[config.mk]
export PLATFORM = ihp-sg13g2
export DESIGN_NAME = pc_sequencer_flat
export DESIGN_NICKNAME = d
export VERILOG_FILES = /design/src/rtl/pc_seq_pkg.sv /design/src/rtl/pc_sequencer_if.sv /design/src/rtl/pc_target_calc.sv /design/src/rtl/pc_sequencer.sv /design/src/flat_wrapper.sv
export SDC_FILE = /design/constraint.sdc
export NUM_CORES = 1
export LEC_CHECK = 0
export BUFFER_PORTS_ARGS = -buffer_cell sg13g2_buf_2
export CORE_MARGIN = 22
export CORE_UTILIZATION = 60
export CTS_BUF_LIST = sg13g2_buf_4
export CTS_CLUSTER_SIZE = 6
export DETAILED_ROUTE_END_ITERATION = 6
export PLACE_DENSITY = 0.95
export SYNTH_ARGS = -nofsm -noshare
export SYNTH_HDL_FRONTEND = slang
export SYNTH_HIERARCHICAL = 1
export SYNTH_SLANG_ARGS = --single-unit
[constraint.sdc]
create_clock -name Clock -period 2.3 [get_ports Clock]
set_input_delay 0.46 -clock Clock [delete_from_list [all_inputs] [get_ports Clock]]
set_output_delay 0.46 -clock Clock [all_outputs]
set_load 0.01 [all_outputs]
[src/rtl/pc_seq_pkg.sv]
// Shared definitions for the fetch-address sequencer: FSM state encoding
// and default widths used by the interface and the sequencer itself.
package pc_seq_pkg;

   // State encoding is visible on the State output, so the values are fixed.
   typedef enum logic [1:0] {
      ST_RUN    = 2'd0,
      ST_FLUSH  = 2'd1,
      ST_HALTED = 2'd2
   } seq_state_e;

   localparam int DEF_ADDR_W = 7;   // 128-word instruction space
   localparam int DEF_OFFS_W = 10;  // signed branch offset
   localparam int RC_W       = 8;   // redirect counter width
   localparam int FCNT_W     = 2;   // flush counter, holds 1..3

endpackage

[src/rtl/pc_sequencer_if.sv]
// Control/status bundle between the decode/branch logic (master) and the
// fetch-address sequencer (slave).
//
// There is no valid/ready handshake on this bundle: every input is a
// per-cycle qualifier sampled on each rising clock edge, the sequencer
// never back-pressures, and every output is a register that is valid in
// every cycle once reset has been applied.
interface pc_sequencer_if
   import pc_seq_pkg::*;
#(
   parameter int ADDR_W = DEF_ADDR_W,
   parameter int OFFS_W = DEF_OFFS_W
);
   logic              Stall;
   logic              BranchTaken;
   logic [ADDR_W-1:0] BranchBase;
   logic [OFFS_W-1:0] BranchOffset;
   logic              Jump;
   logic [ADDR_W-1:0] JumpTarget;
   logic              Halt;
   logic              Resume;
   logic [ADDR_W-1:0] PCin;
   logic              Flush;
   logic              Halted;
   logic [1:0]        State;
   logic [RC_W-1:0]   RedirectCount;

   modport master (
      output Stall, BranchTaken, BranchBase, BranchOffset,
             Jump, JumpTarget, Halt, Resume,
      input  PCin, Flush, Halted, State, RedirectCount
   );

   modport slave (
      input  Stall, BranchTaken, BranchBase, BranchOffset,
             Jump, JumpTarget, Halt, Resume,
      output PCin, Flush, Halted, State, RedirectCount
   );
endinterface

[src/rtl/pc_target_calc.sv]
// Combinational branch target: base + 1 + sign-extended offset, wrapped to
// the address width. Kept separate so the decoder can reuse it for link
// addresses.
module pc_target_calc #(
   parameter int ADDR_W = 7,
   parameter int OFFS_W = 10
) (
   input  logic [ADDR_W-1:0] base_i,
   input  logic [OFFS_W-1:0] offset_i,
   output logic [ADDR_W-1:0] target_o
);
   // Work in whichever width is larger so the sign extension is exact,
   // then keep only the low ADDR_W bits (modulo the address space).
   localparam int SUM_W = (ADDR_W > OFFS_W) ? ADDR_W : OFFS_W;

   logic [SUM_W-1:0] sum_w;

   // Target arithmetic; the offset is relative to the instruction after the branch.
   always_comb begin
      sum_w    = SUM_W'(base_i) + SUM_W'(1) + SUM_W'($signed(offset_i));
      target_o = ADDR_W'(sum_w);
   end
endmodule

[src/rtl/pc_sequencer.sv]
// Fetch-address generator feeding the instruction memory's PC register.
// Sequential increment, stall hold, jump/branch redirect with a squash
// window covering the memory's read latency, and halt/resume.
module pc_sequencer
   import pc_seq_pkg::*;
#(
   parameter int ADDR_W       = DEF_ADDR_W,
   parameter int OFFS_W       = DEF_OFFS_W,
   parameter int RESET_PC     = 0,
   parameter int FLUSH_CYCLES = 1   // legal range 1..3
) (
   input  logic           Clock,
   input  logic           Reset,
   pc_sequencer_if.slave  bus
);

   seq_state_e        state_q;
   logic [ADDR_W-1:0] pc_q;
   logic              flush_q;
   logic              halted_q;
   logic [FCNT_W-1:0] fcnt_q;
   logic [RC_W-1:0]   rc_q;

   logic [ADDR_W-1:0] branch_target;
   logic [ADDR_W-1:0] pc_plus1_d;
   logic [RC_W-1:0]   rc_d;

   pc_target_calc #(
      .ADDR_W (ADDR_W),
      .OFFS_W (OFFS_W)
   ) u_target (
      .base_i   (bus.BranchBase),
      .offset_i (bus.BranchOffset),
      .target_o (branch_target)
   );

   // Sequential successor (wraps naturally) and saturating redirect count.
   always_comb begin
      pc_plus1_d = pc_q + ADDR_W'(1);
      rc_d       = (rc_q == {RC_W{1'b1}}) ? rc_q : rc_q + RC_W'(1);
   end

   // Sequencer FSM with the PC, flush counter and redirect counter.
   always_ff @(posedge Clock) begin
      if (Reset) begin
         state_q  <= ST_RUN;
         pc_q     <= ADDR_W'(RESET_PC);
         flush_q  <= 1'b0;
         halted_q <= 1'b0;
         fcnt_q   <= '0;
         rc_q     <= '0;
      end else begin
         case (state_q)
            ST_RUN: begin
               // Priority: Halt > Jump > BranchTaken > Stall > increment.
               if (bus.Halt) begin
                  state_q  <= ST_HALTED;
                  halted_q <= 1'b1;
               end else if (bus.Jump || bus.BranchTaken) begin
                  pc_q    <= bus.Jump ? bus.JumpTarget : branch_target;
                  flush_q <= 1'b1;
                  fcnt_q  <= FCNT_W'(FLUSH_CYCLES);
                  state_q <= ST_FLUSH;
                  rc_q    <= rc_d;
               end else if (!bus.Stall) begin
                  pc_q <= pc_plus1_d;
               end
            end
            ST_FLUSH: begin
               // Control inputs here come from squashed instructions; only
               // Stall is honoured.
               if (!bus.Stall) begin
                  pc_q   <= pc_plus1_d;
                  fcnt_q <= fcnt_q - FCNT_W'(1);
                  if (fcnt_q == FCNT_W'(1)) begin
                     flush_q <= 1'b0;
                     state_q <= ST_RUN;
                  end
               end
            end
            ST_HALTED: begin
               // Resume overrides a simultaneous Halt.
               if (bus.Resume) begin
                  pc_q     <= pc_plus1_d;
                  halted_q <= 1'b0;
                  state_q  <= ST_RUN;
               end
            end
            default: begin
               state_q  <= ST_RUN;
               flush_q  <= 1'b0;
               halted_q <= 1'b0;
            end
         endcase
      end
   end

   assign bus.PCin          = pc_q;
   assign bus.Flush         = flush_q;
   assign bus.Halted        = halted_q;
   assign bus.State         = state_q;
   assign bus.RedirectCount = rc_q;

endmodule

[src/flat_wrapper.sv]
// flat-port wrapper written by rule: the top's interface ports become plain ports
module pc_sequencer_flat import pc_seq_pkg::*;
#(
   parameter int ADDR_W       = DEF_ADDR_W,
   parameter int OFFS_W       = DEF_OFFS_W,
   parameter int RESET_PC     = 0,
   parameter int FLUSH_CYCLES = 1                      
)
  (Clock, Reset, bus_Stall, bus_BranchTaken, bus_BranchBase, bus_BranchOffset, bus_Jump, bus_JumpTarget, bus_Halt, bus_Resume, bus_PCin, bus_Flush, bus_Halted, bus_State, bus_RedirectCount);
  pc_sequencer_if #(.ADDR_W(ADDR_W), .OFFS_W(OFFS_W)) bus_i ();
  input  logic Clock;
  input  logic Reset;
  input wire logic [$bits(bus_i.Stall)-1:0] bus_Stall;
  input wire logic [$bits(bus_i.BranchTaken)-1:0] bus_BranchTaken;
  input wire logic [$bits(bus_i.BranchBase)-1:0] bus_BranchBase;
  input wire logic [$bits(bus_i.BranchOffset)-1:0] bus_BranchOffset;
  input wire logic [$bits(bus_i.Jump)-1:0] bus_Jump;
  input wire logic [$bits(bus_i.JumpTarget)-1:0] bus_JumpTarget;
  input wire logic [$bits(bus_i.Halt)-1:0] bus_Halt;
  input wire logic [$bits(bus_i.Resume)-1:0] bus_Resume;
  output wire logic [$bits(bus_i.PCin)-1:0] bus_PCin;
  output wire logic [$bits(bus_i.Flush)-1:0] bus_Flush;
  output wire logic [$bits(bus_i.Halted)-1:0] bus_Halted;
  output wire logic [$bits(bus_i.State)-1:0] bus_State;
  output wire logic [$bits(bus_i.RedirectCount)-1:0] bus_RedirectCount;
  assign bus_i.Stall = bus_Stall;
  assign bus_i.BranchTaken = bus_BranchTaken;
  assign bus_i.BranchBase = bus_BranchBase;
  assign bus_i.BranchOffset = bus_BranchOffset;
  assign bus_i.Jump = bus_Jump;
  assign bus_i.JumpTarget = bus_JumpTarget;
  assign bus_i.Halt = bus_Halt;
  assign bus_i.Resume = bus_Resume;
  assign bus_PCin = bus_i.PCin;
  assign bus_Flush = bus_i.Flush;
  assign bus_Halted = bus_i.Halted;
  assign bus_State = bus_i.State;
  assign bus_RedirectCount = bus_i.RedirectCount;
  pc_sequencer #(.ADDR_W(ADDR_W), .OFFS_W(OFFS_W), .RESET_PC(RESET_PC), .FLUSH_CYCLES(FLUSH_CYCLES)) u_core (.Clock(Clock), .Reset(Reset), .bus(bus_i));
endmodule
[ihp-sg13g2_excerpts/config.mk]
# Excerpt of ihp-sg13g2/config.mk
# The design's config.mk overrides what is set with ?=.
export DONT_USE_CELLS += \
sg13g2_lgcp_1 \
sg13g2_sighold \
sg13g2_slgcp_1 \
sg13g2_dfrbp_2
export IO_PLACER_V ?= Metal2
export IO_PLACER_H ?= Metal3
export MIN_ROUTING_LAYER    ?= Metal2
export MAX_ROUTING_LAYER    ?= Metal5
[ihp-sg13g2_excerpts/tech.lef]
# Excerpt of ihp-sg13g2/lef/sg13g2_tech.lef
LAYER Metal1
  TYPE ROUTING ;
  DIRECTION HORIZONTAL ;
  PITCH 0.42 ;
  WIDTH 0.16 ;
END Metal1
LAYER Metal2
  TYPE ROUTING ;
  DIRECTION VERTICAL ;
  PITCH 0.48 ;
  WIDTH 0.20 ;
END Metal2
LAYER Metal3
  TYPE ROUTING ;
  DIRECTION HORIZONTAL ;
  PITCH 0.42 ;
  WIDTH 0.20 ;
END Metal3
LAYER Metal4
  TYPE ROUTING ;
  DIRECTION VERTICAL ;
  PITCH 0.48 ;
  WIDTH 0.20 ;
END Metal4
LAYER Metal5
  TYPE ROUTING ;
  DIRECTION HORIZONTAL ;
  PITCH 0.42 ;
  WIDTH 0.20 ;
END Metal5
# Excerpt of ihp-sg13g2/lef/sg13g2_stdcell.lef
SITE CoreSite
  CLASS CORE ;
  SIZE 0.48 BY 3.78 ;
END CoreSite
[ihp-sg13g2_excerpts/setRC.tcl]
# Excerpt of ihp-sg13g2/setRC.tcl
# kohm/um and pF/um, for estimates until the routed wires are extracted.
set_layer_rc -layer Metal2 -resistance 2.53519E-03 -capacitance 1.69121E-04
set_layer_rc -layer Metal3 -resistance 1.54329E-03 -capacitance 1.82832E-04
set_layer_rc -layer Metal4 -resistance 6.31424E-04 -capacitance 1.66454E-04
set_layer_rc -layer Metal5 -resistance 6.84051E-04 -capacitance 8.57431E-05
set_wire_rc -signal -resistance 2.07259E-03 -capacitance 1.73072E-04
set_wire_rc -clock -resistance 2.48603E-03 -capacitance 1.44812E-04
[ihp-sg13g2_excerpts/cells.lib]
/* An excerpt, not the whole library; the values are those that the flow read. It holds, for a
   selection of cell families, the type with the most instances after synthesis of run 1. It also
   covers part of the worst setup path after synthesis of run 1. Delay tables are given for some
   arcs of that path. Further tables are examples, with their first few index points only. Other
   cells, attributes and tables are omitted. */
/* ihp-sg13g2/lib/sg13g2_stdcell_typ_1p20V_25C.lib */
library (sg13g2_stdcell_typ_1p20V_25C) {
  delay_model : table_lookup;
  capacitive_load_unit (1,pf);
  leakage_power_unit : "1pW";
  time_unit : "1ns";
  voltage_unit : "1V";
  nom_temperature : 25;
  nom_voltage : 1.2;
  operating_conditions (sg13g2_stdcell_typ_1p20V_25C) {
    process : 1;
    temperature : 25;
    voltage : 1.2;
  }
  power_lut_template (POWER_7x7ds1) {
    variable_1 : input_transition_time;
    variable_2 : total_output_net_capacitance;
  }
  lu_table_template (TIMING_DELAY_7x7ds1) {
    variable_1 : input_net_transition;
    variable_2 : total_output_net_capacitance;
  }
  power_lut_template (passive_POWER_7x1ds1) {
    variable_1 : input_transition_time;
  }
  cell (sg13g2_a21oi_1) {
    area : 9.072;
    cell_leakage_power : 114.477;
    pin (Y) {
      direction : "output";
      function : "!((A1*A2)+B1)";
    }
    pin (A1) {
      direction : "input";
      capacitance : 0.00301392;
      rise_capacitance : 0.00298592;
      fall_capacitance : 0.00304192;
    }
    pin (A2) {
      direction : "input";
      capacitance : 0.00304949;
      rise_capacitance : 0.00309582;
      fall_capacitance : 0.00300316;
    }
    pin (B1) {
      direction : "input";
      capacitance : 0.00287829;
      rise_capacitance : 0.0029488;
      fall_capacitance : 0.00280779;
    }
  }
  cell (sg13g2_dfrbpq_1) {
    area : 48.9888;
    cell_leakage_power : 510.516;
    pin (Q) {
      direction : "output";
      function : "IQ";
    }
    pin (CLK) {
      direction : "input";
      capacitance : 0.00276968;
      rise_capacitance : 0.00296935;
      fall_capacitance : 0.00253673;
      internal_power () {
        rise_power (passive_POWER_7x1ds1) {
          index_1 ("0.0186, 0.0966, 0.174");
          values ( \
            "0.0110468, 0.0106605, 0.0106869" \
          );
        }
      }
    }
    pin (D) {
      direction : "input";
      capacitance : 0.00141962;
      rise_capacitance : 0.00140953;
      fall_capacitance : 0.00142972;
    }
    pin (RESET_B) {
      direction : "input";
      capacitance : 0.00508666;
      rise_capacitance : 0.00509659;
      fall_capacitance : 0.00507838;
    }
    ff (IQ,IQN) {
      clear : "RESET_B'";
      clocked_on : "CLK";
      next_state : "D";
    }
  }
  cell (sg13g2_inv_1) {
    area : 5.4432;
    pin (Y) {
      direction : "output";
      function : "!(A)";
      timing () {
        related_pin : "A";
        timing_sense : negative_unate;
        timing_type : combinational;
        cell_fall (TIMING_DELAY_7x7ds1) {
          index_1 ("0.0186, 0.0966, 0.174, 0.3294, 0.6408, 1.263, 2.5074");
          index_2 ("0.001, 0.0234, 0.039, 0.0648, 0.108, 0.18, 0.3");
          values ( \
            "0.0198838, 0.0721482, 0.106608, 0.163526, 0.258838, 0.417664, 0.68239", \
            "0.0396842, 0.11785, 0.155482, 0.21366, 0.309006, 0.467732, 0.732414", \
            "0.0504068, 0.151895, 0.196172, 0.259858, 0.357974, 0.517016, 0.781368", \
            "0.0639681, 0.20284, 0.259958, 0.33725, 0.447722, 0.613551, 0.87889", \
            "0.0825663, 0.278092, 0.355484, 0.457674, 0.59548, 0.788178, 1.07181", \
            "0.10692, 0.382434, 0.493138, 0.633677, 0.820791, 1.06594, 1.40599", \
            "0.138582, 0.518518, 0.678865, 0.883179, 1.1421, 1.4823, 1.92415" \
          );
        }
      }
    }
    pin (A) {
      direction : "input";
      capacitance : 0.00286745;
      rise_capacitance : 0.0029192;
      fall_capacitance : 0.00281571;
    }
  }
  cell (sg13g2_nand2_1) {
    area : 7.2576;
    pin (Y) {
      direction : "output";
      function : "!(A*B)";
      timing () {
        related_pin : "B";
        timing_sense : negative_unate;
        timing_type : combinational;
        cell_fall (TIMING_DELAY_7x7ds1) {
          index_1 ("0.0186, 0.0966, 0.174, 0.3294, 0.6408, 1.263, 2.5074");
          index_2 ("0.001, 0.0234, 0.039, 0.0648, 0.108, 0.18, 0.3");
          values ( \
            "0.0350609, 0.128175, 0.191859, 0.297118, 0.473446, 0.766725, 1.25585", \
            "0.0596944, 0.16506, 0.229528, 0.335047, 0.5114, 0.805367, 1.2942", \
            "0.0739712, 0.196359, 0.264002, 0.370969, 0.547623, 0.84148, 1.33094", \
            "0.0923331, 0.247586, 0.323694, 0.43819, 0.618674, 0.913244, 1.40263", \
            "0.116725, 0.327295, 0.421046, 0.55329, 0.750662, 1.05624, 1.54838", \
            "0.151386, 0.445147, 0.56843, 0.735453, 0.970356, 1.31214, 1.83084", \
            "0.202186, 0.606791, 0.781096, 1.00635, 1.30755, 1.72415, 2.31785" \
          );
        }
      }
    }
    pin (A) {
      direction : "input";
      capacitance : 0.00288593;
      rise_capacitance : 0.00292764;
      fall_capacitance : 0.00284422;
    }
    pin (B) {
      direction : "input";
      capacitance : 0.00297812;
      rise_capacitance : 0.00309603;
      fall_capacitance : 0.0028602;
    }
  }
  cell (sg13g2_nor2_1) {
    area : 7.2576;
    cell_leakage_power : 82.9235;
    pin (Y) {
      direction : "output";
      function : "!(A+B)";
      internal_power () {
        related_pin : "B";
        rise_power (POWER_7x7ds1) {
          index_1 ("0.0186, 0.0966");
          index_2 ("0.001, 0.0234, 0.039");
          values ( \
            "0.00214703, 0.00254861, 0.00255102", \
            "0.00206685, 0.00230515, 0.00233929" \
          );
        }
      }
    }
    pin (A) {
      direction : "input";
      capacitance : 0.00304068;
      rise_capacitance : 0.00301218;
      fall_capacitance : 0.00306918;
    }
    pin (B) {
      direction : "input";
      capacitance : 0.00291906;
      rise_capacitance : 0.00299277;
      fall_capacitance : 0.00284534;
    }
  }
  cell (sg13g2_o21ai_1) {
    area : 9.072;
    cell_leakage_power : 126.64;
    pin (Y) {
      direction : "output";
      function : "!((A1+A2)*B1)";
    }
    pin (A1) {
      direction : "input";
      capacitance : 0.00337155;
      rise_capacitance : 0.00346418;
      fall_capacitance : 0.00327892;
    }
    pin (A2) {
      direction : "input";
      capacitance : 0.0033406;
      rise_capacitance : 0.00352754;
      fall_capacitance : 0.00315366;
    }
    pin (B1) {
      direction : "input";
      capacitance : 0.00320963;
      rise_capacitance : 0.00329962;
      fall_capacitance : 0.00311964;
    }
  }
}
# Yosys cells after proc, flatten, opt, wreduce, memory -nomap -nowiden
# Index checks and enable logic that the tools add are counted.
totals:
  output_inout_bits: 19
  reg_bits: 21
  in_bits: 31
  word_cells: 59
classes:
  n_bitwise: 4
  add_sub_neg: 5
  n_reduce_logical: 10
  eq_ne: 11
  mux: 23
ops:
  columns: ["op", "count"]
  rows:
  - ["two-way mux 7 bit", 5]
  - ["case mux 7 bit (3 select lines)", 1]
  - ["adder 7 x 1 -> 7 bit, second input constant", 2]
  - ["two-way mux 2 bit", 7]
  - ["AND reduction 4 bit", 3]
  - ["adder 8 x 1 -> 8 bit, second input constant", 1]
  - ["== test 8 bit, second input constant", 1]
  - ["!= test 2 bit, second input constant", 4]
  - ["adder 7 bit", 1]
  - ["two-way mux 1 bit", 6]
  - ["case mux 1 bit (3 select lines)", 2]
  - ["case mux 2 bit (3 select lines)", 1]
  - ["AND reduction 3 bit", 2]
  - ["AND reduction 5 bit", 1]
  - ["== test 2 x 1 -> 1 bit, second input constant", 2]
  - ["!= test 2 x 1 -> 1 bit, second input constant", 2]
  - ["inverter 1 bit", 4]
  - ["case mux 2 bit (2 select lines)", 1]
  - ["!= test 3 x 2 -> 1 bit, second input constant", 1]
  - ["nonzero test 3 bit", 1]
  - ["== test 2 bit, second input constant", 1]
  - ["zero test 2 bit", 1]
  - ["nonzero test 2 bit", 1]
  - ["subtractor 2 x 1 -> 2 bit, second input constant", 1]
  - ["logical OR 1 bit", 1]

# Logic depth before layout (Yosys ltp)
# Gate-level depths: netlist of run 1.
logic_depth:
  ltp_word: 6
  mapped_depth: 9
  ltp_nobuf: 9

# By module
# Netlist of run 1, hierarchy kept.
by_module_without_submodules:
  columns: ["mod", "seq_area_each_um2", "cells_per_inst", "n_inst", "area_per_inst_um2"]
  rows:
  - ["pc_sequencer", 1028.8, 175, 1, 2539.8]
  - ["pc_target_calc", 0.0, 55, 1, 589.6]

# Worst setup path before layout of run 1
# OpenSTA, ideal clock, no wires.
synth_timing:
  path_type: "input port to flip-flop"
  from: "in bus_BranchBase[1]"
  to: "reg u_core.pc_q[4], in the netlist u_core/bus.PCin[4]"
  stages: 9
  slack_ns: 0.711
  setup_ns: 0.125
  t_required_ns: 2.175
  t_arrival_ns: 1.464
  path_cell_list: "or2_2 > a221oi_1 > or3_1 > nand2_1 > xnor2_1 > a22oi_1 > inv_1 > a221oi_1 > a21oi_1"
synth_between:
  elab_chain_len: 6
synth_lines:
  columns: ["element", "line_no", "rtl"]
  rows:
  - ["from (decl)", "flat_wrapper.sv:15", "input wire logic [$bits(bus_i.BranchBase)-1:0] bus_BranchBase;"]
  - ["adder 7 x 1 -> 7 bit", "pc_target_calc.sv:20", "sum_w = SUM_W'(base_i) + SUM_W'(1) + SUM_W'($signed(offset_i));"]
  - ["adder 7 bit", "pc_target_calc.sv:20", null]
  - ["via u_core.branch_target[4]", "pc_sequencer.sv:24", "logic [ADDR_W-1:0] branch_target;"]
  - ["two-way mux 7 bit", "pc_sequencer.sv:60", "pc_q <= bus.Jump ? bus.JumpTarget : branch_target;"]
  - ["two-way mux 7 bit", "pc_sequencer.sv:59", "end else if (bus.Jump || bus.BranchTaken) begin"]
  - ["two-way mux 7 bit", "pc_sequencer.sv:56", "if (bus.Halt) begin"]
  - ["case mux 7 bit (3 select lines)", "pc_sequencer.sv:53", "case (state_q)"]
  - ["to (signal assigned)", "pc_sequencer.sv:60", null]
  - ["to (signal assigned)", "pc_sequencer.sv:66", "pc_q <= pc_plus1_d;"]
  - ["to (signal assigned)", "pc_sequencer.sv:73", "pc_q <= pc_plus1_d;"]
  - ["to (decl)", "pc_sequencer.sv:18", "logic [ADDR_W-1:0] pc_q;"]
# The timed path passes the listed nets, and every way through them passes these cells. The select of a mux whose other input is x is not followed.
# A chain may end at the register's enable or synchronous reset.

# Final worst setup path of run 1
# Ends and elaborated chain as after synthesis.

# The excerpt's cells in the synthesized netlist of run 1
synth_cell_usage:
  columns: ["lib_cell", "count", "total_area_um2"]
  rows:
  - ["nor2_1", 30, 217.7]
  - ["dfrbpq_1", 21, 1028.8]
  - ["a21oi_1", 18, 163.3]
  - ["o21ai_1", 18, 163.3]
  - ["nand2_1", 15, 108.9]
  - ["inv_1", 11, 59.9]
  - ["other types (28)", 117, 1387.6]
  - ["all cells", 230, 3129.4]

# Slew, load and delay along the worst setup path after synthesis of run 1
# OpenSTA, ideal clock, no wires.
synth_launch:
  path_type: "input port to flip-flop"
  port_arrival_ns: 0.4600
synth_arcs:
  columns: ["lib_cell", "arc", "edges", "in_slew_ns", "fanout", "load_pF", "arc_delay_ns", "t_out_ns"]
  rows:
  - ["or2_2", "A to X", "fall to fall", 0.0000, 2, 0.0060, 0.1217, 0.5817]
  - ["a221oi_1", "B2 to Y", "fall to rise", 0.0373, 5, 0.0150, 0.2388, 0.8206]
  - ["or3_1", "B to X", "rise to rise", 0.2532, 2, 0.0062, 0.1619, 0.9825]
  - ["nand2_1", "B to Y", "rise to fall", 0.0436, 1, 0.0056, 0.0628, 1.0453]
  - ["xnor2_1", "A to Y", "fall to fall", 0.0488, 1, 0.0030, 0.0934, 1.1387]
  - ["a22oi_1", "B2 to Y", "fall to rise", 0.0410, 1, 0.0029, 0.0684, 1.2071]
  - ["inv_1", "A to Y", "rise to fall", 0.0688, 1, 0.0030, 0.0386, 1.2457]
  - ["a221oi_1", "A2 to Y", "fall to rise", 0.0254, 1, 0.0031, 0.1400, 1.3857]
  - ["a21oi_1", "A2 to Y", "rise to fall", 0.1114, 1, 0.0014, 0.0782, 1.4638]
synth_path_end:
  t_arrival_ns: 1.4638
  t_required_ns: 2.1750
  slack_ns: 0.7112

==> metrics, run 1 <==
first-pass GRT wire length=10420 um; core area=4899 sq um; Fmax achieved=0.5840 GHz; relative slew slack=0.8599; CP startpoint kind=input port; post-detail-place hpwl=5357 um; # H-tree levels=2; FF-to-FF setup slack=910 ps; most common cell after layout, fill and taps aside=buf_2; Critical Path Fanout Max=5; Clock Latency Late Sink=200 ps; Setup crit start=bus_BranchBase[1]; kind of critical path=input port to flop; Chip Width=116.2 um; vias in the first global route=1733; initial antenna violation count=0; num tapcells=0; Cell Pwr Density=249.4 nW/um^2; Initial Util=0.6389; Top cell by count, worst path=a221oi_1; drt first pass iters=4; num ports=50; Mapped Area=3130 sq um; fillers=224; Slew Limit Fails=0; Synth cell types=34; die area=13510 sq um; worst path cell trace=buf_2 -> or2_2 -> a221oi_1 -> or3_1 -> nand2_1 -> xnor2_1 -> a22oi_1 -> inv_1 -> a221oi_1 -> a21oi_1; CTS sink count=21; CTS tree=done; grt ovf=0; clock slew at reported path FFs=50 ps; max-fanout violation count=0; CP Capture Type=flop; vias=1815; Clock Skews=3.874 ps; cts hold-fix bufs=0; Worst R2R Start=u_core/bus.State[0]$_SDFFE_PP0P_; Final Hold Fails=0; largest net degree at the start of global routing=9; Leak=93.05 nW; Yosys warnings=5; diode count=0; final total power=933.2 uW; Slew @ Worst Pin=351.2 ps; TritonCTS Buffers=5; Area Overhead vs Synth=19.54%; final core occ=0.7637; FF+latch count, synth=21; Seq/Total Area, Yosys=0.3287; share of cells above drive strength 1=0.1934; vias per cell=5.951; WHS=320.4 ps; WL/cell=21.74 um; Mapped Avg Cell Area=13.61 sq um; Rows=18; DRC viols=0; Root Buffer=buf_4; unrepaired setup endpoints after global routing=false; First DRT Iteration DRCs=201; PortBufs=46; CTS resizes=0; GR Util All Layers=0.06755; Max rail drop VDD=5.168 mV; final worst slack=587.6 ps; TNS Setup=0 ps; post-place setup slack=427.2 ps; period utilisation layout=0.7445; largest stage delay on the critical path=320 ps; most frequent cells in the layout=buf_2 (46), nor2_1 (30), dfrbpq_1 (21), tiehi (21); min-delay src=u_core/bus.Halted$_SDFFE_PP0P_; Max clock buf depth=2; Hold WC Path Type=flop to flop; CP max stage cell=a221oi_1; gpl congestion=0.5114; WP data arrival=1790 ps; status=finished, final reports clean; max_cap viols=0; setup bufs post-CTS=0; Synth Instances=230; Final ANT Viol Nets=0; Total Wirelength=6630 um; CP required=2380 ps; Finish-stage setup viols=0; die height=116.2 um; minimum clock period=1712 ps; nets=335
stage by stage:
step | std cells | instance area [sq um]
after floorplan | 250 | 3275
after global placement | 297 | 3652
after detailed placement | 297 | 3652
after CTS | 305 | 3741
after global routing | 305 | 3741
final | 305 | 3741
worst max-delay path, delay by kind of cell:
family	cells	cell delay (ps)
AOI/OAI and AO/OA	4	670
and+or+nand+nor	3	420
buffers and inverters	2	120
xor gates and xnor gates	1	110
flip-flops by register name, indices dropped and copies added, names as in the netlist:
name,flops
u_core/bus.RedirectCount,8
u_core/bus.PCin,7
u_core/bus.State,2
u_core/fcnt_q,2
u_core/bus.Flush,1
u_core/bus.Halted,1
area by class of cell:
class	instances	area, sq um	area share
inverters	11	59.88	0.01600
flip-flops and latches	21	1029	0.2750
clock inverters	3	16.33	0.004365
tie cells	21	152.4	0.04074
multi-input cells	191	1943	0.5194
clock buffers	5	72.58	0.01940
repair buffers	53	468.1	0.1251
metal layers:
layer / share of wire / routed length [um] / global-route usage
Metal2: 0.56 / 3704 / 0.1905
Metal4: 0.063 / 419 / 0.002438
Metal5: 0 / 0 / 0
Metal3: 0.38 / 2505 / 0.09081
final timing paths:
check | end | cells after the start
worst max-delay path | u_core/bus.PCin[4]$_SDFFE_PP0P_ | 10
worst min-delay path | u_core/bus.Halted$_SDFFE_PP0P_ | 2
worst max register to register | u_core/bus.RedirectCount[3]$_SDFFE_PP0P_ | 7
worst min register to register | u_core/bus.Halted$_SDFFE_PP0P_ | 2
power by group:
group          switching, mW  total [mW]  internal, mW
clock network         0.0918       0.176        0.0842
registers             0.0250       0.555         0.530
logic                  0.113       0.202        0.0888
total                  0.230       0.933         0.703
Yosys cell counts (all sizes together):
master	instances	area share
nor2	30	0.070
dfrbpq	21	0.33
a21oi	18	0.052
o21ai	18	0.052
nand2	16	0.038
nand3	13	0.038
a22oi	12	0.042
xnor2	12	0.056
inv	11	0.019
nor3	11	0.039
xor2	10	0.046
a221oi	7	0.032
and2	7	0.020
nor2b	7	0.021
or2	7	0.021
buf	6	0.029
nand2b	4	0.012
nand4	4	0.014
and4	3	0.014
nand3b	3	0.012
or3	3	0.012
nor4	2	0.010
a21o	1	0.0041
and3	1	0.0041
mux2	1	0.0064
or4	1	0.0046
tiehi	1	0.0023
cell families after synthesis:
kind of cell / synth area share
compound gates: 0.1825
xor+xnor: 0.1020
buf+inv: 0.04812
flops: 0.3287
mux: 0.006378
other cells: 0.002319
simple gates: 0.3299
Note: power is estimated with default switching activity, not from simulation.
==> inputs of run 2 (changes only) <==
--- a/config.mk
+++ b/config.mk
@@ -7,11 +7,11 @@
 export LEC_CHECK = 0
 export BUFFER_PORTS_ARGS = -buffer_cell sg13g2_buf_2
 export CORE_MARGIN = 22
-export CORE_UTILIZATION = 60
+export CORE_UTILIZATION = 56
 export CTS_BUF_LIST = sg13g2_buf_4
 export CTS_CLUSTER_SIZE = 6
 export DETAILED_ROUTE_END_ITERATION = 6
-export PLACE_DENSITY = 0.95
+export PLACE_DENSITY = 0.94
 export SYNTH_ARGS = -nofsm -noshare
 export SYNTH_HDL_FRONTEND = slang
 export SYNTH_HIERARCHICAL = 1
==> constraint.sdc (replaced) <==
create_clock -name Clock -period 1.7 [get_ports Clock]
set_input_delay 0.34 -clock Clock [delete_from_list [all_inputs] [get_ports Clock]]
set_output_delay 0.34 -clock Clock [all_outputs]
set_load 0.01 [all_outputs]
==> metrics, run 2 (synthesis results as in run 1) <==
Final Hold Fails=0 (unchanged); CTS resizes=0 (unchanged); WL Metal2=3730 um (+0.70%); Finish-stage setup viols=0 (unchanged); Worst Hold Path EP=u_core/bus.Halted$_SDFFE_PP0P_; Worst R2R Start=u_core/bus.State[0]$_SDFFE_PP0P_; share of cells above drive strength 1=0.1928 (-0.0006322); PortBufs=46 (unchanged); diode count=0 (unchanged); CTS tree=done; CTS sink count=21 (unchanged); most common cell after layout, fill and taps aside=buf_2; Slew @ Worst Pin=295.7 ps (-55.47 ps); core area=5343 sq um (+9.1%); Clock Skews=6.647 ps (+2.773 ps); post-place setup slack=145.9 ps (-281.3 ps); post-detail-place hpwl=5578 um (+4.1%); Fmax achieved=0.7260 GHz; First DRT Iteration DRCs=134 (-33%); Final ANT Viol Nets=0 (unchanged); Slew Limit Fails=0 (unchanged); grt ovf=0 (unchanged); WL/cell=21.92 um (+0.82%); Leak=116.9 nW (+26%); Chip Width=118.8 um (+2.2%); TNS Setup=0 ps (unchanged); final worst slack=322.6 ps (-265.0 ps); first-pass GRT wire length=10680 um (+2.6%); unrepaired setup endpoints after global routing=false; Max rail drop VDD=1.919 mV (-63%); drt first pass iters=4 (unchanged); Critical Path Fanout Max=4 (-1); final total power=1.258 mW (+35%); num ports=50 (unchanged); vias in the first global route=1767 (+2.0%); hold path depth=2 (unchanged); WP data arrival=1440 ps (-350 ps); gpl congestion=0.5120 (+0.12%); CP startpoint kind=input port; TritonCTS Buffers=5 (unchanged); max-fanout violation count=0 (unchanged); min-delay src=u_core/bus.Halted$_SDFFE_PP0P_; max_cap viols=0 (unchanged); Initial Util=0.5857 (-0.05315); routed wl Metal3=2568 um (+2.5%); Hold WC Path Type=flop to flop; largest net degree at the start of global routing=9 (unchanged); status=finished, final reports clean; Max clock buf depth=2 (unchanged); wire length on Metal4=406 um (-3.1%); relative slew slack=0.8821 (+0.02212); GR Util All Layers=0.06680 (-0.0007513); nets=336 (+0.30%); DRC viols=0 (unchanged); initial antenna violation count=0 (unchanged); die height=118.8 um (+2.2%); top sig layer=Metal4; Total Wirelength=6706 um (+1.1%); CP Capture Type=flop; minimum clock period=1377 ps; Root Buffer=buf_4; Clock Latency Late Sink=190 ps (about the same); fillers=276 (+23%); # H-tree levels=2 (unchanged); die area=14100 sq um (+4.4%); CP required=1770 ps (-610 ps); setup bufs post-CTS=0 (unchanged); Cell Pwr Density=335.7 nW/um^2 (+35%); FF-to-FF setup slack=400 ps (-510 ps); Layout Cells excl Fill=306 (+0.33%); clock slew at reported path FFs=50 ps (about the same); final core occ=0.7015 (-0.06218); r2r endpoint=u_core/bus.PCin[6]$_SDFFE_PP0P_; Largest register FFs=8 (unchanged); placed insts=298 (+0.34%); vias=1835 (+1.1%); most frequent cells in the layout=buf_2 (46), nor2_1 (30), dfrbpq_1 (21), tiehi (21); worst reg2reg path depth=6 (-1); Area Overhead vs Synth=19.77%; cts hold-fix bufs=0 (unchanged); vias per cell=5.997 (+0.77%); num tapcells=0 (unchanged); Rows=19 (+1); kind of critical path=input port to flop; period utilisation layout=0.8102
-- run 2: changes by cell type in the layout (fill, tap and decap cells not counted), sizes merged --
| cell | change |
|---|---|
| buf | +1 |
-- run 2: critical path, cell delays in order --
cell,delay (ps)
buf_2,70
or2_2,140
a221oi_1,170
buf_1,150
a221oi_1,70
nor3_2,130
xnor2_1,120
a22oi_1,80
inv_1,50
a22oi_1,60
a21oi_1,80
-- run 2: layout make-up --
| type | instances | area (sq um) | area share |
|---|---|---|---|
| clock buffer | 5 | 72.58 | 0.01936 |
| timing repair buffer | 54 | 475.4 | 0.1268 |
| clock inverter | 3 | 16.33 | 0.004356 |
| multi-input combinational | 191 | 1943 | 0.5184 |
| sequential | 21 | 1029 | 0.2744 |
| tie | 21 | 152.4 | 0.04066 |
| inverter | 11 | 59.88 | 0.01597 |
-- run 2: how the worst max path moves through the flow --
stage | start | endpoint | slack [ps]
2_1_floorplan | bus_BranchBase[1] | u_core/bus.PCin[4]$_SDFFE_PP0P_ | 230
3_3_place_gp | bus_BranchBase[1] | u_core/bus.PCin[5]$_SDFFE_PP0P_ | 180
3_5_place_dp | bus_BranchBase[1] | u_core/bus.PCin[5]$_SDFFE_PP0P_ | 150
4_1_cts | bus_BranchBase[1] | u_core/bus.PCin[5]$_SDFFE_PP0P_ | 350
5_1_grt | bus_BranchBase[0] | u_core/bus.PCin[5]$_SDFFE_PP0P_ | 200
6_report | bus_BranchBase[1] | u_core/bus.PCin[5]$_SDFFE_PP0P_ | 320
-- run 2: power breakdown --
group | switching [mW] | internal, mW
sequential | 0.0348 | 0.717
combinational | 0.153 | 0.121
clock | 0.118 | 0.114
-- run 2: stage by stage --
step / cell area, sq um / hold slack, ps
5_1_grt: 3749 / 325.0
3_5_place_dp: 3660 / 309.0
6_report: 3749 / 315.7
2_1_floorplan: 3275 / 298.8
3_3_place_gp: 3660 / 301.2
4_1_cts: 3749 / 320.8
-- run 2: per-layer routing --
metal / vias to the layer above / global-route usage
Metal1: 964 / -
Metal2: 798 / 0.1875
Metal3: 73 / 0.09019
Metal4: 0 / 0.002712
Metal5: - / 0
==> inputs of run 3 (changes only) <==
==> constraint.sdc (replaced) <==
create_clock -name Clock -period 1.27 [get_ports Clock]
set_input_delay 0.254 -clock Clock [delete_from_list [all_inputs] [get_ports Clock]]
set_output_delay 0.254 -clock Clock [all_outputs]
set_load 0.01 [all_outputs]
==> metrics, run 3 (synthesis results as in run 1) <==
WP data arrival=1320 ps (-120 ps); drt first pass iters=4 (unchanged); Largest register FFs=8 (unchanged); share of cells above drive strength 1=0.1938 (+0.001036); Initial Util=0.5857 (unchanged); die height=118.8 um (unchanged); PortBufs=46 (unchanged); CP Capture Type=flop; gpl congestion=0.5079 (-0.80%); Cell Pwr Density=432.1 nW/um^2 (+29%); Leak=104.2 nW (-11%); most frequent cells in the layout=buf_2 (46), nor2_1 (30), buf_1 (24); Layout Cells excl Fill=325 (+6.2%); CP startpoint kind=input port; num tapcells=0 (unchanged); Clock Skews=2.519 ps (-4.128 ps); DRC viols=0 (unchanged); part of the power in combinational logic=0.235 (+0.017); nets=355 (+5.7%); core area=5343 sq um (unchanged); placed insts=315 (+5.7%); Area Overhead vs Synth=26.55%; vias per cell=5.945 (-0.87%); Clock power frac=0.178 (-0.007); fillers=271 (-1.8%); Fmax achieved=0.8016 GHz; Final Hold Fails=0 (unchanged); WHS=227.4 ps (-88.26 ps); part of the power in registers=0.587 (-0.011); Chip Width=118.8 um (unchanged); clock slew at reported path FFs=40 ps (about the same); GR Util All Layers=0.06746 (+0.0006570); Slew Limit Fails=0 (unchanged); Slew @ Worst Pin=248.5 ps (-47.25 ps); Critical Path Fanout Max=2 (-2); Sw Pwr=412.9 uW (+35%); status=finished, final reports clean; unrepaired setup endpoints after global routing=true; kind of critical path=input port to flop; max-fanout violation count=0 (unchanged); diode count=0 (unchanged); initial antenna violation count=0 (unchanged); Hold WC Path Type=input port to flop; Final ANT Viol Nets=0 (unchanged); Finish-stage setup viols=0 (unchanged); cts hold-fix bufs=0 (unchanged); largest net degree at the start of global routing=9 (unchanged); Total Wirelength=7064 um (+5.3%); minimum clock period=1247 ps; grt ovf=0 (unchanged); TritonCTS Buffers=5 (unchanged); CTS sink count=21 (unchanged); post-detail-place hpwl=5576 um (about the same); Clock Latency Late Sink=190 ps (about the same); first-pass GRT wire length=10740 um (+0.54%); # H-tree levels=2 (unchanged); vias in the first global route=1832 (+3.7%); Max clock buf depth=2 (unchanged); switching share of total power=0.2412 (-0.002417); vias=1932 (+5.3%); relative slew slack=0.9009 (+0.01884); Rows=19 (unchanged); die area=14100 sq um (unchanged); Internal=1.299 mW (+36%); CP required=1340 ps (-430 ps); CTS tree=done; most common cell after layout, fill and taps aside=buf_2; period utilisation layout=0.9823; First DRT Iteration DRCs=130 (-3.0%); Max rail drop VDD=5.358 mV (+180%); max_cap viols=0 (unchanged); num ports=50 (unchanged); Root Buffer=buf_4; WL/cell=21.74 um (-0.82%)
[run 3: final timing paths]
path         cells after the start                              from                                  endpoint  slack (ps)
min                              2                             Reset  u_core/bus.RedirectCount[1]$_SDFFE_PP0P_         230
max reg2reg                      6  u_core/bus.State[0]$_SDFFE_PP0P_           u_core/bus.PCin[6]$_SDFFE_PP0P_          90
min reg2reg                      2    u_core/bus.Halted$_SDFFE_PP0P_            u_core/bus.Halted$_SDFFE_PP0P_         310
max                             10                 bus_BranchBase[1]           u_core/bus.PCin[4]$_SDFFE_PP0P_          20
[run 3: repair_timing]
item	in CTS	in global routing
setup buffers	0	2
setup endpoints to repair	0	4
hold endpoints to repair	0	0
resized for setup	0	5
[run 3: stage by stage]
| step | util | cell area [sq um] | power (mW) | setup WS [ps] | TNS [ps] |
|---|---|---|---|---|---|
| after global placement | 0.7117 | 3803 | 1.386 | -116.5 | -365.7 |
| after CTS | 0.7284 | 3892 | 1.707 | 4.022 | 0 |
| final | 0.7413 | 3961 | 1.712 | 22.51 | 0 |
| after global routing | 0.7413 | 3961 | 1.792 | -89.04 | -192.8 |
| after floorplan | - | 3279 | 1.254 | -70.43 | -103.3 |
| after detailed placement | 0.7117 | 3803 | 1.401 | -204.1 | -583.9 |
[run 3: layout make-up]
class / instances / area [sq um] / share of cell area
multi-input cells: 191 / 1947 / 0.4915
flip-flops and latches: 21 / 1029 / 0.2597
repair buffers: 73 / 684.0 / 0.1727
tie cells: 21 / 152.4 / 0.03848
clock buffers: 5 / 72.58 / 0.01832
inverters: 11 / 59.88 / 0.01512
clock inverters: 3 / 16.33 / 0.004123
[run 3: worst max-delay path, stage by stage]
cell      delay, ps
buf_16           60
or2_2           130
a221oi_1        170
or3_1           150
nand2_2          60
xnor2_1         110
a22oi_1          90
inv_1            50
a221oi_1        140
a21oi_1         100
[run 3: power groups by stage]
stage	Clock (mW)	Sequential (mW)	Combinational (mW)
final	0.305	1.00	0.402
after global routing	0.337	1.01	0.444
after CTS	0.314	1.00	0.387
after detailed placement	0	1.02	0.385
after global placement	0	1.01	0.373
after floorplan	0	1.02	0.238
[run 3: per-layer routing]
metal | up-vias | GRT usage | wire length [um]
Metal5 | - | 0 | 0
Metal4 | 0 | 0 | 449
Metal3 | 89 | 0.09325 | 2762
Metal2 | 848 | 0.1892 | 3852
Metal1 | 995 | - | -
